`config.mk`:
```
export PLATFORM = asap7
export DESIGN_NAME = streaming_unit
export DESIGN_NICKNAME = d
export VERILOG_FILES = /design/src/rtl/lbm_pkg.sv /design/src/rtl/stream_dir_addr.sv /design/src/rtl/streaming_unit.sv
export SDC_FILE = /design/constraint.sdc
export NUM_CORES = 1
export LEC_CHECK = 0
export ABC_AREA = 1
export ABC_CLOCK_PERIOD_IN_PS = 1030
export BUFFER_PORTS_ARGS = -buffer_cell BUFx3_ASAP7_75t_R
export CORE_MARGIN = 1.5
export CORE_UTILIZATION = 35
export CORNER = BC
export CTS_CLUSTER_DIAMETER = 8
export DETAILED_ROUTE_END_ITERATION = 16
export PLACE_DENSITY_LB_ADDON = 0.25
export SETUP_SLACK_MARGIN = 50.0
export SYNTH_ARGS = -nofsm -noshare
export SYNTH_HDL_FRONTEND = slang
export SYNTH_SLANG_ARGS = --single-unit
export TNS_END_PERCENT = 10
```
`constraint.sdc`:
```
# times in ps, capacitances in fF
create_clock -name clk -period 1030 [get_ports clk]
set_input_delay 309 -clock clk [delete_from_list [all_inputs] [get_ports clk]]
set_output_delay 309 -clock clk [all_outputs]
set_load 10 [all_outputs]
```
`src/rtl/lbm_pkg.sv`:
```
// ============================================================================
// Module      : lbm_pkg
// Description : Shared definitions for the D2Q9 lattice-Boltzmann streaming
//               address generator: direction count, direction-slot indices,
//               coordinate types and the periodic single-step wrap helper.
// Config      : none (BOUNCEBACK_EN is consumed by stream_dir_addr)
// Revision    : 1.0 - initial release
// ============================================================================
`default_nettype none

package lbm_pkg;

    // Number of lattice directions in D2Q9.
    localparam int Q = 9;

    // Default grid geometry; the top module re-derives these from its own
    // parameters, these only size the package-level coordinate type.
    localparam int GRID_DIM_DEF  = 256;
    localparam int ADDRESS_WIDTH = $clog2(GRID_DIM_DEF) + 1;

    // Direction-slot indices. Row 0 is the north edge, so +cy points south.
    // The slots are independent; these names only document the usual layout.
    localparam int DIR_SE   = 0;   // (+1,+1)
    localparam int DIR_SW   = 1;   // (-1,+1)
    localparam int DIR_NW   = 2;   // (-1,-1)
    localparam int DIR_NE   = 3;   // (+1,-1)
    localparam int DIR_S    = 4;   // ( 0,+1)
    localparam int DIR_W    = 5;   // (-1, 0)
    localparam int DIR_N    = 6;   // ( 0,-1)
    localparam int DIR_E    = 7;   // (+1, 0)
    localparam int DIR_REST = 8;   // ( 0, 0)

    // Signed coordinate at the default address width.
    typedef logic signed [ADDRESS_WIDTH-1:0] coord_t;

    // Wide signed working type. Sums are sign-extended into this so the
    // wrap and linearisation arithmetic never overflows for any legal width.
    localparam int WIDE_W = 32;
    typedef logic signed [WIDE_W-1:0] wide_t;

    // Single periodic wrap step: valid while |velocity| <= side.
    function automatic wide_t wrap_coord(input wide_t d, input wide_t side);
        wide_t r;
        r = d;
        if (d < 0) begin
            r = d + side;
        end else if (d >= side) begin
            r = d - side;
        end
        return r;
    endfunction

    // True when a coordinate lies inside 0..side-1.
    function automatic logic in_grid(input wide_t d, input wide_t side);
        return (d >= 0) && (d < side);
    endfunction

endpackage : lbm_pkg

`default_nettype wire

```
`src/rtl/stream_dir_addr.sv`:
```
// ============================================================================
// Module      : stream_dir_addr
// Description : Combinational destination-address computation for one
//               streaming direction: coordinate sum, periodic wrap (or wall
//               detection when BOUNCEBACK_EN is defined) and linearisation.
// Config      : BOUNCEBACK_EN - solid walls, out-of-grid moves return the
//               source address and raise wall_o.
// Ports       : x_i, y_i    source cell coordinates (signed, AW bits)
//               cx_i, cy_i  velocity components for this slot (-1/0/+1)
//               addr_o      linear destination address (unsigned, AW bits)
//               wall_o      move left the grid (always 0 without bounceback)
// Revision    : 1.0 - initial release
// ============================================================================
`default_nettype none

module stream_dir_addr
    import lbm_pkg::*;
#(
    parameter int SIDE_LENGTH = 16,
    parameter int AW          = 9
) (
    input  logic signed [AW-1:0] x_i,
    input  logic signed [AW-1:0] y_i,
    input  logic signed [AW-1:0] cx_i,
    input  logic signed [AW-1:0] cy_i,
    output logic        [AW-1:0] addr_o,
    output logic                 wall_o
);

    localparam wide_t SIDE_W = wide_t'(SIDE_LENGTH);

    // Sums are formed one bit wider than the inputs so that e.g. x=max
    // plus +1 can never alias to a negative value before wrapping.
    logic signed [AW:0] dx_sum;
    logic signed [AW:0] dy_sum;
    wide_t              dx_w;
    wide_t              dy_w;

    assign dx_sum = {x_i[AW-1], x_i} + {cx_i[AW-1], cx_i};
    assign dy_sum = {y_i[AW-1], y_i} + {cy_i[AW-1], cy_i};
    assign dx_w   = wide_t'(dx_sum);
    assign dy_w   = wide_t'(dy_sum);

`ifdef BOUNCEBACK_EN
    wide_t src_lin;
    logic  hit_wall;

    assign src_lin  = wide_t'(y_i) * SIDE_W + wide_t'(x_i);
    assign hit_wall = !in_grid(dx_w, SIDE_W) || !in_grid(dy_w, SIDE_W);

    always_comb begin
        wall_o = hit_wall;
        // A blocked population stays in its own cell.
        addr_o = AW'(hit_wall ? src_lin : (dy_w * SIDE_W + dx_w));
    end
`else
    always_comb begin
        wall_o = 1'b0;
        addr_o = AW'(wrap_coord(dy_w, SIDE_W) * SIDE_W + wrap_coord(dx_w, SIDE_W));
    end
`endif

endmodule : stream_dir_addr

`default_nettype wire

```
`src/rtl/streaming_unit.sv`:
```
// ============================================================================
// Module      : streaming_unit
// Description : Streaming-step address generator for a D2Q9 LBM core on a
//               SIDE_LENGTH x SIDE_LENGTH grid. For one source cell it emits
//               the linear write address for each of the 9 directions after
//               exactly one registered stage. No backpressure.
// Config      : BOUNCEBACK_EN - solid walls instead of periodic wrap;
//               wall_mask reports which directions hit a wall.
// Ports       : clk             rising-edge clock
//               reset           asynchronous active-high reset
//               in_valid        x/y/cx/cy qualify this cycle
//               x, y            source column/row (signed, AW bits)
//               cx, cy          packed velocity slots, slot i = [i*AW +: AW]
//               out_valid       outputs carry a fresh result
//               write_addresses packed destination addresses, same layout
//               coord_err       source x or y was outside 0..SIDE_LENGTH-1
//               wall_mask       bit i: direction i blocked by a wall
// Revision    : 1.0 - initial release
// ============================================================================
`default_nettype none

module streaming_unit
    import lbm_pkg::*;
#(
    parameter int GRID_DIM      = 256,
    parameter int SIDE_LENGTH   = GRID_DIM / 16,
    parameter int ADDRESS_WIDTH = $clog2(GRID_DIM) + 1
) (
    input  logic                              clk,
    input  logic                              reset,
    input  logic                              in_valid,
    input  logic signed [ADDRESS_WIDTH-1:0]   x,
    input  logic signed [ADDRESS_WIDTH-1:0]   y,
    input  logic signed [Q*ADDRESS_WIDTH-1:0] cx,
    input  logic signed [Q*ADDRESS_WIDTH-1:0] cy,
    output logic                              out_valid,
    output logic        [Q*ADDRESS_WIDTH-1:0] write_addresses,
    output logic                              coord_err,
    output logic        [Q-1:0]               wall_mask
);

    localparam int    AW     = ADDRESS_WIDTH;
    localparam wide_t SIDE_W = wide_t'(SIDE_LENGTH);

    // ------------------------------------------------------------------
    // Next-state (combinational) values
    // ------------------------------------------------------------------
    logic [Q*AW-1:0] addr_d;
    logic [Q-1:0]    wall_d;
    logic            coord_err_d;

    // ------------------------------------------------------------------
    // Output registers
    // ------------------------------------------------------------------
    logic            valid_q;
    logic [Q*AW-1:0] addr_q;
    logic [Q-1:0]    wall_q;
    logic            coord_err_q;

    // One address slice per direction; slots carry no ordering relation.
    generate
        for (genvar i = 0; i < Q; i++) begin : g_dir
            stream_dir_addr #(
                .SIDE_LENGTH (SIDE_LENGTH),
                .AW          (AW)
            ) u_dir (
                .x_i    (x),
                .y_i    (y),
                .cx_i   (cx[i*AW +: AW]),
                .cy_i   (cy[i*AW +: AW]),
                .addr_o (addr_d[i*AW +: AW]),
                .wall_o (wall_d[i])
            );
        end
    endgenerate

    // Source-coordinate range check; addresses are still produced by the
    // normal rule so downstream logic sees a defined value either way.
    assign coord_err_d = !in_grid(wide_t'(x), SIDE_W) || !in_grid(wide_t'(y), SIDE_W);

    // Valid follows in_valid every cycle; data registers only load on a
    // valid input and otherwise keep the last result.
    always_ff @(posedge clk or posedge reset) begin
        if (reset) begin
            valid_q     <= 1'b0;
            addr_q      <= '0;
            wall_q      <= '0;
            coord_err_q <= 1'b0;
        end else begin
            valid_q <= in_valid;
            if (in_valid) begin
                addr_q      <= addr_d;
                wall_q      <= wall_d;
                coord_err_q <= coord_err_d;
            end
        end
    end

    assign out_valid       = valid_q;
    assign write_addresses = addr_q;
    assign coord_err       = coord_err_q;
    assign wall_mask       = wall_q;

endmodule : streaming_unit

`default_nettype wire

```
Word level (Yosys, flattened, before mapping)
Cells that the tools add are included.
Word-level totals
  register bits after elaboration: 83
  input port bits: 183
Cells by class
  add/subtract/negate cells: 63
  order comparisons: 40
  muxes and demuxes: 36
  reduce and logical (&&, ||, !) cells: 5
Operators by type and width (count)
  $add A9 B9 Y10: 18
  $ge A10 B6 Y1 const B: 18
  $lt A10 B1 Y1 const B: 18
  $mux W9: 18
  $mux W5: 18
  $add A9 B6 Y9 const B: 9
  $add A9 B9 Y9: 9
  $sub A9 B6 Y9 const B: 9
  $add A5 B5 Y5 const B: 9
  $sub A5 B5 Y5 const B: 9
  $ge A9 B1 Y1 const B: 2
  $lt A9 B6 Y1 const B: 2
  $logic_and A1 B1 Y1: 2
  $logic_not A1 Y1: 2
  $logic_or A1 B1 Y1: 1

Longest topological paths before layout
Gate-level depths: netlist of the first run.
  depth after elaboration: 5
  depth in mapped cells: 25
  gate-level depth less buffers: 24

By module
A second synthesis of the first run with hierarchy kept.
Second synthesis, totals
  cells, all modules: 1918
  area, all modules: 232.420 um^2
Modules (own cells, without submodules)
  stream_dir_addr at g_dir[0].u_dir ...: times used 8, cells an instance 168, area an instance 19.085 um^2, sequential area each 0.000 um^2
  streaming_unit: times used 1, cells an instance 398, area an instance 60.565 um^2, sequential area each 34.875 um^2
  stream_dir_addr at g_dir[8].u_dir: times used 1, cells an instance 176, area an instance 19.173 um^2, sequential area each 0.000 um^2

Worst setup path before layout of the first run
No wires, ideal clock.
  path type: input to register
  from: input x[0]
  to: register addr_q[62], in the netlist write_addresses[62]
  data arrival time: 715.0 ps
  data required time: 1014.8 ps
  slack: 299.8 ps
  stages: 25
  path buffers: 1
  path through: BUFx4f > NAND2x1 > INVx1 > FAx1 > INVx1 > NAND2x1 > AOI21x1 > NAND2x1 > NAND2x1 > AO221x1 > OAI21x1 > FAx1 > INVx1 > OAI21x1 > OAI21x1 > NOR2x1 > AO21x1 > FAx1 > AND2x2 > INVx1 > AOI21x1 > AOI21x1 > INVx1 > NAND2x1 > AOI21x1
Between the ends
  word-level cells in the longest chain between the ends: 5
  elaborated cells between the ends (all ways): 8
  classes of those cells: add/sub: 4; order compare: 2; mux: 2
Ends and longest elaborated chain
  from (decl): RTL line streaming_unit.sv:32  | input logic signed [ADDRESS_WIDTH-1:0] x,
  $add A9 B9 Y10 (*): RTL line stream_dir_addr.sv:39  | assign dx_sum = {x_i[AW-1], x_i} + {cx_i[AW-1], cx_i};
  $sub A9 B6 Y9 / $ge A10 B6 Y1 (equally long branches): RTL line lbm_pkg.sv:48, lbm_pkg.sv:47
  $mux W9: RTL line lbm_pkg.sv:47  | end else if (d >= side) begin
  $mux W9 (*): RTL line lbm_pkg.sv:45  | if (d < 0) begin
  $add A9 B9 Y9 (*): RTL line stream_dir_addr.sv:59  | addr_o = AW'(wrap_coord(dy_w, SIDE_W) * SIDE_W + wrap_coord(dx_w, SIDE_W));
  to (signal assigned): RTL line streaming_unit.sv:92  | addr_q <= addr_d;
  to (decl): RTL line streaming_unit.sv:56  | logic [Q*AW-1:0] addr_q;
Mark *: on every way between the ends. The rest lies on a longest branch, timed or not.
A chain may end at the register's enable or synchronous reset.

Worst setup path after layout of the first run
  from: input x[2]
  to: register addr_q[62], in the netlist write_addresses[62]
Same word-level chain as after synthesis.

==> results of run 1 <==
==> kinds of logic after synthesis <==
logic type / count (synthesis) / share of synthesized area [%]
flip-flops: 83 / 14.8
buffers and inverters: 413 / 10.1
other: 2 / 0.0413
XOR/XNOR: 202 / 15.3
adder cells (fa/ha/maj): 85 / 8.12
AND/OR/NAND/NOR: 607 / 27.4
AO/OA/AOI/OAI: 461 / 24.1
==> registers in the layout, summed over array words and instances, names as in the netlist <==
signal	flops
write_addresses	81
out_valid	1
coord_err	1
==> worst register-to-register path: stages, from the launching register on <==
cell	delay, ps
DFFASRHQNx1	39
INVx1	15
NOR2x1	12
AOI21x1	15
==> cells in the mapped netlist, types with 12 or more instances <==
library cell	count	area share (%)
NAND3x1	34	2.6
NOR2x1	214	8.8
NAND2x1	222	9.2
BUFx2	43	1.5
INVx1	338	7.0
OR2x2	13	0.54
AO21x1	106	4.4
AND3x1	15	0.62
OA21x2	45	2.2
OAI21x1	136	7.5
DFFASRHQNx1	83	15
NAND2x2	12	0.83
NOR3x1	12	0.91
FAx1	83	8.0
XOR2x2	143	11
AOI21x1	126	6.9
XNOR2x2	51	3.9
AND2x2	60	2.5
AO22x1	19	1.2
==> worst max path at each step <==
stage,end,slack (ps)
floorplan,write_addresses[62]$_DFFE_PP0P_,300
global placement,write_addresses[62]$_DFFE_PP0P_,233
detailed placement,write_addresses[62]$_DFFE_PP0P_,227
CTS,write_addresses[62]$_DFFE_PP0P_,276
global route,write_addresses[62]$_DFFE_PP0P_,252
finish,write_addresses[62]$_DFFE_PP0P_,265
==> report_power, final <==
group | internal (W) | total [W] | switching [W]
combinational | 0.000317 | 0.000806 | 0.000489
sequential | 0.000163 | 0.000180 | 0.0000174
clock | 0.0000523 | 0.000103 | 0.0000507
total | 0.000533 | 0.00109 | 0.000557
==> area by class of cell <==
type,count,area (um^2)
clock buffer,12,2.00
clock inverter,4,0.598
fill,3071,356
inverter,349,15.5
multi-input combinational,1355,159
sequential,83,31.5
tap,180,5.25
tie,92,4.02
timing repair buffer,268,23.5
==> stage by stage <==
step	setup WS [ps]	hold slack (ps)	utilization (%)	total power (W)
after detailed placement	227	39.4	40.0	0.000994
after global routing	252	42.7	40.4	0.00113
final	265	40.1	40.4	0.00109
after global placement	233	40.6	40.0	0.000989
after CTS	276	40.2	40.4	0.00110
after floorplan	300	37.4	-	0.000851
==> routing by layer <==
metal | share of wire [%] | vias to the layer above
M7 | 0 | -
M6 | 0 | 0
M5 | 5.7 | 2
M4 | 7.8 | 198
M3 | 52 | 707
M2 | 34 | 8776
M1 | - | 6088
==> results.tsv, run 1 <==
stage	metric	value	unit
outcome	outcome	finished, final reports clean	
timing	Slew headroom	13.4	%
cts	maximum root-to-sink buffer count	2	
cts	Gates resized, CTS repair	0	
cts	H-tree depth	3	
power_and_ir_drop	PD cells	4520	nW/um^2
synth	syn avg cell area	0.114	um^2
critical_path	Critical Path Start	x[2]	
critical_path	CP arrival	796	ps
critical_path	cells along the critical path	BUFx3 -> AND2x2 -> NOR2x1 -> NAND2x1 -> AOI21x1 -> NAND2x1 -> NAND2x1 -> AO221x1 -> OAI21x1 -> FAx1 -> INVx1 -> OAI21x1 -> OAI21x1 -> NOR2x1 -> AO21x1 -> FAx1 -> AND2x2 -> INVx1 -> AOI21x1 -> AOI21x1 -> INVx1 -> NAND2x1 -> AOI21x1	
routing	M3 routed WL	2800	um
final_layout	Ant. Diodes	0	
routing	Final ANT Viol Nets	0	
cts	TritonCTS clock tree	done	
synth	number of library cell types mapped by synthesis	42	
cts	post-CTS setup repair buffer count	0	
routing	final wirelength	5360	um
die	Die Area	762	um^2
worst_hold_path	hold depth	1	
routing	vias post-DR	15800	
grt	M4 Resource Use GR	2.83	%
timing	Final period util	74.3	%
timing	RSZ-0062 raised after global routing	false	
flow_run	Max Cap Violations	0	
place	I/O Buffers	265	
grt	M3 usage	18.8	%
timing	setup TNS	0	ps
routing	DR iter-0 viols	198	
routing	wire length per cell	2.29	um
routing	Post-route DRC	0	
worst_hold_path	WHS Endpoint	write_addresses[65]$_DFFE_PP0P_	
final_layout	commonest non-fill, non-tap cell in the layout	INVx1	
grt	GR Layer Usage M2	16.7	%
timing	Max Clock Skew	0	ps
critical_path	WS Path Type	in -> reg	
critical_path	Max FO, Critical Path	30	
synth	sequential fraction of the synthesis area	14.8	%
die	core area	597	um^2
synth	post-synthesis register bit count	83	
synth	cell count after synthesis	1853	
worst_hold_path	hold path start	write_addresses[65]$_DFFE_PP0P_	
synth	yosys warns	1	
cts	CTS Buf Count	9	
timing	final hold vios	0	
critical_path	r2r endpoint	write_addresses[44]$_DFFE_PP0P_	
routing	vias per inst	6.73	
critical_path	CP Depth	23	
critical_path	CP required	1060	ps
place	Inst Count DP	2327	
critical_path	CP max-delay cell	FAx1	
critical_path	CP bufs+invs	4	
grt	busiest grt layer	M3	
power_and_ir_drop	Pleak	145	nW
power_and_ir_drop	peak supply drop	1180	uV
final_layout	non-filler cells, final	2343	
cts	CTS clock-pin slew for the worst setup and hold paths	14	ps
routing	M4 wire len	416	um
critical_path	worst reg2reg path depth	3	
die	Top Ports	275	
critical_path	FF-to-FF setup slack	936	ps
grt	GR Overflow Total	0	
grt	vias in the first global route	15400	
place	hpwl dp	4690	um
final_layout	final net count	2424	
critical_path	CP startpoint kind	input pin	
routing	first-pass detailed-route iteration total	3	
die	Cell Rows	90	
final_layout	most frequent cells in the layout	INVx1 (336), BUFx3 (267), NAND2x1 (222)	
timing	Max Freq	1.31	GHz
place	Post-DP Area	239	um^2
worst_hold_path	min-delay worst type	reg -> reg	
synth	ys flop type	DFFASRHQNx1	
final_layout	share of cells above drive strength 1	29.9	%
critical_path	worst r2r src	write_addresses[44]$_DFFE_PP0P_	
routing	M2 WL	1840	um
cts	# clock sinks	83	
final_layout	Design Area, Final	241	um^2
timing	minimum clock period	765	ps
cts	hold_buf cts	0	
critical_path	CP Capture Type	flop	
die	die width	27.6	um
final_layout	Area Growth Syn to Fin	13.8	%
timing	final number of setup-violating endpoints	0	
critical_path	CP peak stage delay	96	ps
timing	worst slew pin tran	277	ps
critical_path	delay-heaviest family, CP	compound AO/OA/AOI/OAI gates	
place	routability congestion estimate	0.571	
synth	Synth Cell Area	212	um^2
synth	Synth async-reset ratio	100	%
grt	largest net degree at the start of global routing	97	
timing	Final Max Slew Viols	0	
grt	total track usage	8.51	%
die	initial core utilization	35.5	%
die	Die Y-Extent	27.6	um
grt	first-pass GRT wire length	8140	um
cts	Root Driver	BUFx8	
cts	Skew-Pair Late Insertion Delay	45	ps
Power figures use the tool's default switching activity.
==> run 2: changes to the inputs <==
Settings changed: ABC_CLOCK_PERIOD_IN_PS 1030 to 775.
Clock period 1030 ps to 775 ps, I/O delays scaled along.
==> run 2 against run 1 <==
Against the previous run:
- critical path type unchanged
- clock skew unchanged
- flip-flop and latch count unchanged
- setup slack worse by 170 ps
- critical path depth increased by 2
- hold slack got worse by 1.2 ps
- cell count grew 0.47%
- count of clock-buffer cells in the layout stayed put
- register-to-register slack worse by 250 ps
- first-iteration DRC count grew 60%
- sequential share of layout area down 0.054 points
- non-clock buffer count grew 11
- cell area up 0.42%
==> results.tsv, run 2 (synthesized netlist as in run 1, its figures left out) <==
stage	metric	value	unit	change
outcome	outcome	finished, final reports clean		
cts	CTS clock-pin slew for the worst setup and hold paths	13	ps	about the same
die	initial core utilization	35.5	%	unchanged
die	Die Y-Extent	27.6	um	unchanged
cts	H-tree depth	3		unchanged
critical_path	CP arrival	705	ps	-91 ps
cts	hold_buf cts	0		unchanged
power_and_ir_drop	peak supply drop	1610	uV	+36%
timing	worst slew pin tran	203	ps	-74.6 ps
critical_path	WS Path Type	in -> reg		
timing	Max Clock Skew	0	ps	unchanged
timing	Max Freq	1.48	GHz	
critical_path	CP Capture Type	flop		
critical_path	CP required	804	ps	-256 ps
cts	Root Driver	BUFx8		
routing	final wirelength	5410	um	+0.99%
critical_path	CP startpoint kind	input pin		
final_layout	# fillers	3161		+2.9%
timing	minimum clock period	676	ps	
final_layout	Ant. Diodes	0		unchanged
routing	vias per inst	6.71		-0.36%
timing	final hold vios	0		unchanged
routing	Post-route DRC	0		unchanged
grt	first-pass GRT wire length	8240	um	+1.1%
grt	GR Overflow Total	0		unchanged
timing	Slew headroom	36.7	%	+23 points
timing	final hold slack	38.9	ps	-1.20 ps
final_layout	final net count	2435		+0.45%
place	I/O Buffers	265		unchanged
timing	Final Max Slew Viols	0		unchanged
cts	TritonCTS clock tree	done		
cts	post-CTS setup repair buffer count	0		unchanged
routing	wire length per cell	2.30	um	+0.52%
cts	maximum root-to-sink buffer count	2		unchanged
die	Top Ports	275		unchanged
timing	setup TNS	0	ps	unchanged
critical_path	Max FO, Critical Path	18		-40%
flow_run	Max Cap Violations	0		unchanged
final_layout	most frequent cells in the layout	INVx1 (336), BUFx3 (278), NAND2x1 (222)		
power_and_ir_drop	Pleak	145	nW	+0.54%
timing	Final WS setup	99.1	ps	-165 ps
timing	Final period util	87.2	%	
die	Die Area	762	um^2	unchanged
final_layout	Largest register FFs	81		unchanged
place	dpl ws	56.4	ps	-171 ps
routing	vias post-DR	15800		+0.11%
place	hpwl dp	4760	um	+1.6%
grt	vias in the first global route	15600		+1.5%
final_layout	share of cells above drive strength 1	30.3	%	+0.35 points
routing	DR iter-0 viols	317		+60%
timing	RSZ-0062 raised after global routing	false		
routing	Final ANT Viol Nets	0		unchanged
final_layout	Area Growth Syn to Fin	14.3	%	
die	core area	597	um^2	unchanged
cts	Skew-Pair Late Insertion Delay	45	ps	about the same
die	die width	27.6	um	unchanged
cts	CTS Buf Count	9		unchanged
power_and_ir_drop	PD cells	6000	nW/um^2	+33%
critical_path	worst r2r src	write_addresses[44]$_DFFE_PP0P_		
worst_hold_path	min-delay worst type	reg -> reg		
critical_path	Critical Path Start	x[0]		
routing	first-pass detailed-route iteration total	4		+1
final_layout	commonest non-fill, non-tap cell in the layout	INVx1		
grt	total track usage	8.63	%	+0.12 points
timing	final number of setup-violating endpoints	0		unchanged
worst_hold_path	hold path start	write_addresses[65]$_DFFE_PP0P_		
place	routability congestion estimate	0.575		+0.63%
cts	# clock sinks	83		unchanged
cts	Gates resized, CTS repair	0		unchanged
die	Cell Rows	90		unchanged
grt	largest net degree at the start of global routing	57		-41%
[run 2: changes by cell type in the layout (fill, tap and decap cells not counted)]
cell / delta
BUFx8: -1
BUFx3: +11
INVx4: +1
INVx5: -1
BUFx12: +1
[run 2: area by class of cell]
type	count	area, um^2	area share [%]
Clock buffer	12	2.06	0.849
Clock inverter	4	0.583	0.241
Inverter	349	15.5	6.38
Multi-Input combinational cell	1355	159	65.6
Sequential cell	83	31.5	13.0
Tap cell	180	5.25	2.17
Tie cell	92	4.02	1.66
Timing Repair Buffer	279	24.5	10.1
[run 2: path summary, 6_finish.rpt]
path	to	slack [ps]	cells past startpoint
setup / recovery	write_addresses[62]$_DFFE_PP0P_	99	25
hold / removal	write_addresses[65]$_DFFE_PP0P_	39	1
setup reg to reg	write_addresses[44]$_DFFE_PP0P_	683	3
hold reg to reg	write_addresses[65]$_DFFE_PP0P_	39	1
max in group asynchronous	write_addresses[53]$_DFFE_PP0P_	454	3
min in group asynchronous	write_addresses[29]$_DFFE_PP0P_	212	2
[run 2: metrics by stage]
| step | cell area, um^2 | power [W] | std cells | util [%] |
|---|---|---|---|---|
| finish | 242 | 0.00145 | 2354 | 40.6 |
| global route | 242 | 0.00151 | 2354 | 40.6 |
| detailed placement | 240 | 0.00132 | 2338 | 40.1 |
| global placement | 240 | 0.00132 | 2338 | 40.1 |
| CTS | 242 | 0.00147 | 2354 | 40.6 |
| floorplan | 216 | 0.00113 | 1943 | - |
[run 2: power breakdown]
group | leakage (nW) | switching [W] | internal, W
Clock | 2.08 | 0.0000672 | 0.0000722
Sequential | 9.75 | 0.0000234 | 0.000217
Combinational | 133 | 0.000651 | 0.000422
Total | 145 | 0.000742 | 0.000710
[run 2: metal layers]
metal / wire length, um / GRT usage (%) / vias up
M5: 336 / 3.03 / 2
M2: 1830 / 17.0 / 8799
M3: 2800 / 18.8 / 684
M1: - / - / 6107
M6: 0 / 0 / 0
M7: 0 / 0 / -
M4: 441 / 2.88 / 196
[run 2: worst max-delay path, cell delays in order]
cell and delay, ps:
BUFx3 24, NAND2x1 16, INVx1 12, FAx1 19, INVx1 12, NAND2x1 8
AOI21x1 13, NAND2x1 9, NAND2x1 14, AO221x1 22, OAI21x1 11, FAx1 96
INVx1 26, OAI21x1 21, OAI21x1 20, NOR2x1 10, AO21x1 21, FAx1 35
AND2x2 23, INVx1 7, AOI21x1 10, AOI21x1 12, INVx1 10, NAND2x1 8
AOI21x1 8
==> run 3: changes to the inputs <==
==> constraint.sdc (replaced) <==
# times in ps, capacitances in fF
create_clock -name clk -period 775 [get_ports clk]
set_input_delay 77.5 -clock clk [delete_from_list [all_inputs] [get_ports clk]]
set_output_delay 77.5 -clock clk [all_outputs]
set_load 10 [all_outputs]
==> run 3 against run 2 <==
Against the previous run:
- routed wire length decreased by 0.83%
- clock power is essentially flat
- largest power group unchanged
- first-iteration DRC count fell by 12%
- flip-flop and latch count unchanged
- sequential power about the same
- sequential share of layout area is 0.054 points higher
- non-clock buffer count shrank 11
- cell area shrank 0.42%
==> results.tsv, run 3 (synthesized netlist as in run 1, its figures left out) <==
stage	metric	value	unit	change
outcome	outcome	finished, final reports clean		
worst_hold_path	min-delay worst type	in -> reg		
place	hpwl dp	4690	um	-1.6%
routing	vias per inst	6.75		+0.62%
routing	M2 WL	1850	um	+0.98%
final_layout	Area Growth Syn to Fin	13.8	%	
final_layout	Design Area, Final	241	um^2	-0.42%
timing	Final period util	68.7	%	-18 points
critical_path	FF-to-FF setup slack	682	ps	-2 ps
die	initial core utilization	35.5	%	unchanged
cts	Root Driver	BUFx8		
timing	setup TNS	0	ps	unchanged
timing	worst slew pin tran	274	ps	+71.3 ps
grt	GR Overflow Total	0		unchanged
grt	vias in the first global route	15300		-1.7%
worst_hold_path	hold depth	1		unchanged
final_layout	Largest register FFs	81		unchanged
cts	CTS Buf Count	9		unchanged
critical_path	Critical Path Start	x[1]		
power_and_ir_drop	Pleak	145	nW	-0.54%
cts	# clock sinks	83		unchanged
power_and_ir_drop	PD cells	6010	nW/um^2	+0.18%
final_layout	Multi-input gate area	159	um^2	unchanged
die	Die Y-Extent	27.6	um	unchanged
cts	post-CTS setup repair buffer count	0		unchanged
cts	TritonCTS clock tree	done		
flow_run	Max Cap Violations	0		unchanged
cts	H-tree depth	3		unchanged
timing	RSZ-0062 raised after global routing	false		
place	dpl ws	203	ps	+146 ps
place	routability congestion estimate	0.572		-0.59%
timing	final number of setup-violating endpoints	0		unchanged
place	I/O Buffers	265		unchanged
grt	total track usage	8.57	%	-0.054 points
routing	M3 routed WL	2780	um	-0.89%
critical_path	Max FO, Critical Path	24		+6
timing	Final WS setup	242	ps	+143 ps
timing	Max Clock Skew	0	ps	unchanged
power_and_ir_drop	Pwr Total	0.00145	W	-0.23%
critical_path	CP Capture Type	flop		
critical_path	cells along the critical path	BUFx3 -> FAx1 -> INVx1 -> NAND2x1 -> AOI21x1 -> NAND2x1 -> NAND2x1 -> AO221x1 -> OAI21x1 -> FAx1 -> INVx1 -> OAI21x1 -> OAI21x1 -> NOR2x1 -> AO21x1 -> FAx1 -> AND2x2 -> INVx1 -> AOI21x1 -> AOI21x1 -> INVx1 -> NAND2x1 -> AOI21x1		
timing	final hold vios	0		unchanged
routing	first-pass detailed-route iteration total	4		unchanged
grt	first-pass GRT wire length	8170	um	-0.84%
critical_path	crit path to	write_addresses[62]$_DFFE_PP0P_		
critical_path	CP startpoint kind	input pin		
power_and_ir_drop	peak supply drop	1590	uV	-1.3%
routing	Post-route DRC	0		unchanged
die	Cell Rows	90		unchanged
timing	Max Freq	1.88	GHz	+27%
routing	wire length per cell	2.29	um	-0.37%
final_layout	final net count	2424		-0.45%
routing	DR iter-0 viols	278		-12%
timing	Slew headroom	14.5	%	-22 points
critical_path	CP peak stage delay	97	ps	about the same
final_layout	most frequent cells in the layout	INVx1 (336), BUFx3 (267), NAND2x1 (222)		
cts	Gates resized, CTS repair	0		unchanged
final_layout	share of cells above drive strength 1	29.9	%	-0.35 points
routing	vias post-DR	15800		+0.15%
critical_path	WS Path Type	in -> reg		
final_layout	Ant. Diodes	0		unchanged
routing	Final ANT Viol Nets	0		unchanged
grt	largest net degree at the start of global routing	97		+70%
critical_path	worst reg2reg path depth	3		unchanged
critical_path	CP max-delay cell	FAx1		
cts	maximum root-to-sink buffer count	2		unchanged
worst_hold_path	hold path start	in_valid		
critical_path	worst r2r src	write_addresses[44]$_DFFE_PP0P_		
final_layout	register area	31.5	um^2	unchanged
die	core area	597	um^2	unchanged
critical_path	CP arrival	563	ps	-142 ps
timing	final hold slack	32.3	ps	-6.64 ps
routing	M4 wire len	395	um	-10%
critical_path	CP required	805	ps	about the same
final_layout	commonest non-fill, non-tap cell in the layout	INVx1		
routing	final wirelength	5370	um	-0.83%
timing	Final Max Slew Viols	0		unchanged
critical_path	r2r endpoint	write_addresses[44]$_DFFE_PP0P_		
cts	Skew-Pair Late Insertion Delay	46	ps	about the same
die	die width	27.6	um	unchanged
die	Die Area	762	um^2	unchanged
cts	hold_buf cts	0		unchanged
cts	CTS clock-pin slew for the worst setup and hold paths	15	ps	+2 ps
timing	minimum clock period	533	ps	-143 ps
die	Top Ports	275		unchanged
place	Post-DP Area	239	um^2	-0.40%
final_layout	# fillers	3117		-1.4%
run 3: routing by layer:
layer	track usage (%)	up-vias
M6	0	0
M1	-	6085
M2	17.0	8785
M4	2.65	214
M5	3.15	2
M7	0	-
M3	18.7	726
run 3: how the worst min path moves through the flow:
stage,to,slack [ps]
after floorplan,write_addresses[47]$_DFFE_PP0P_,37
after global placement,write_addresses[65]$_DFFE_PP0P_,41
after detailed placement,write_addresses[65]$_DFFE_PP0P_,40
after CTS,out_valid$_DFF_PP0_,28
after global routing,out_valid$_DFF_PP0_,29
final,out_valid$_DFF_PP0_,32
run 3: metrics by stage:
stage               utilization (%)  instances
detailed placement             40.0       2327
global route                   40.4       2343
floorplan                         -       1943
finish                         40.4       2343
global placement               40.0       2327
CTS                            40.4       2343
run 3: layout make-up:
type | instances | share of cell area (%)
Tie cell | 92 | 1.67
Clock buffer | 12 | 0.828
Inverter | 349 | 6.41
Timing Repair Buffer | 268 | 9.74
Clock inverter | 4 | 0.248
Multi-Input combinational cell | 1355 | 65.9
Sequential cell | 83 | 13.0
Tap cell | 180 | 2.18
run 3: worst max-delay path, delay by kind of cell:
| family | cells | cell delay [ps] |
|---|---|---|
| and+or+nand+nor | 6 | 73 |
| AOI/OAI and AO/OA | 9 | 136 |
| buffers and inverters | 5 | 94 |
| adders and majority gates | 3 | 163 |
run 3: power breakdown:
part / internal [W] / total (W) / switching, W
Sequential: 0.000217 / 0.000240 / 0.0000233
Combinational: 0.000421 / 0.00107 / 0.000650
Clock: 0.0000695 / 0.000137 / 0.0000677
Total: 0.000708 / 0.00145 / 0.000741
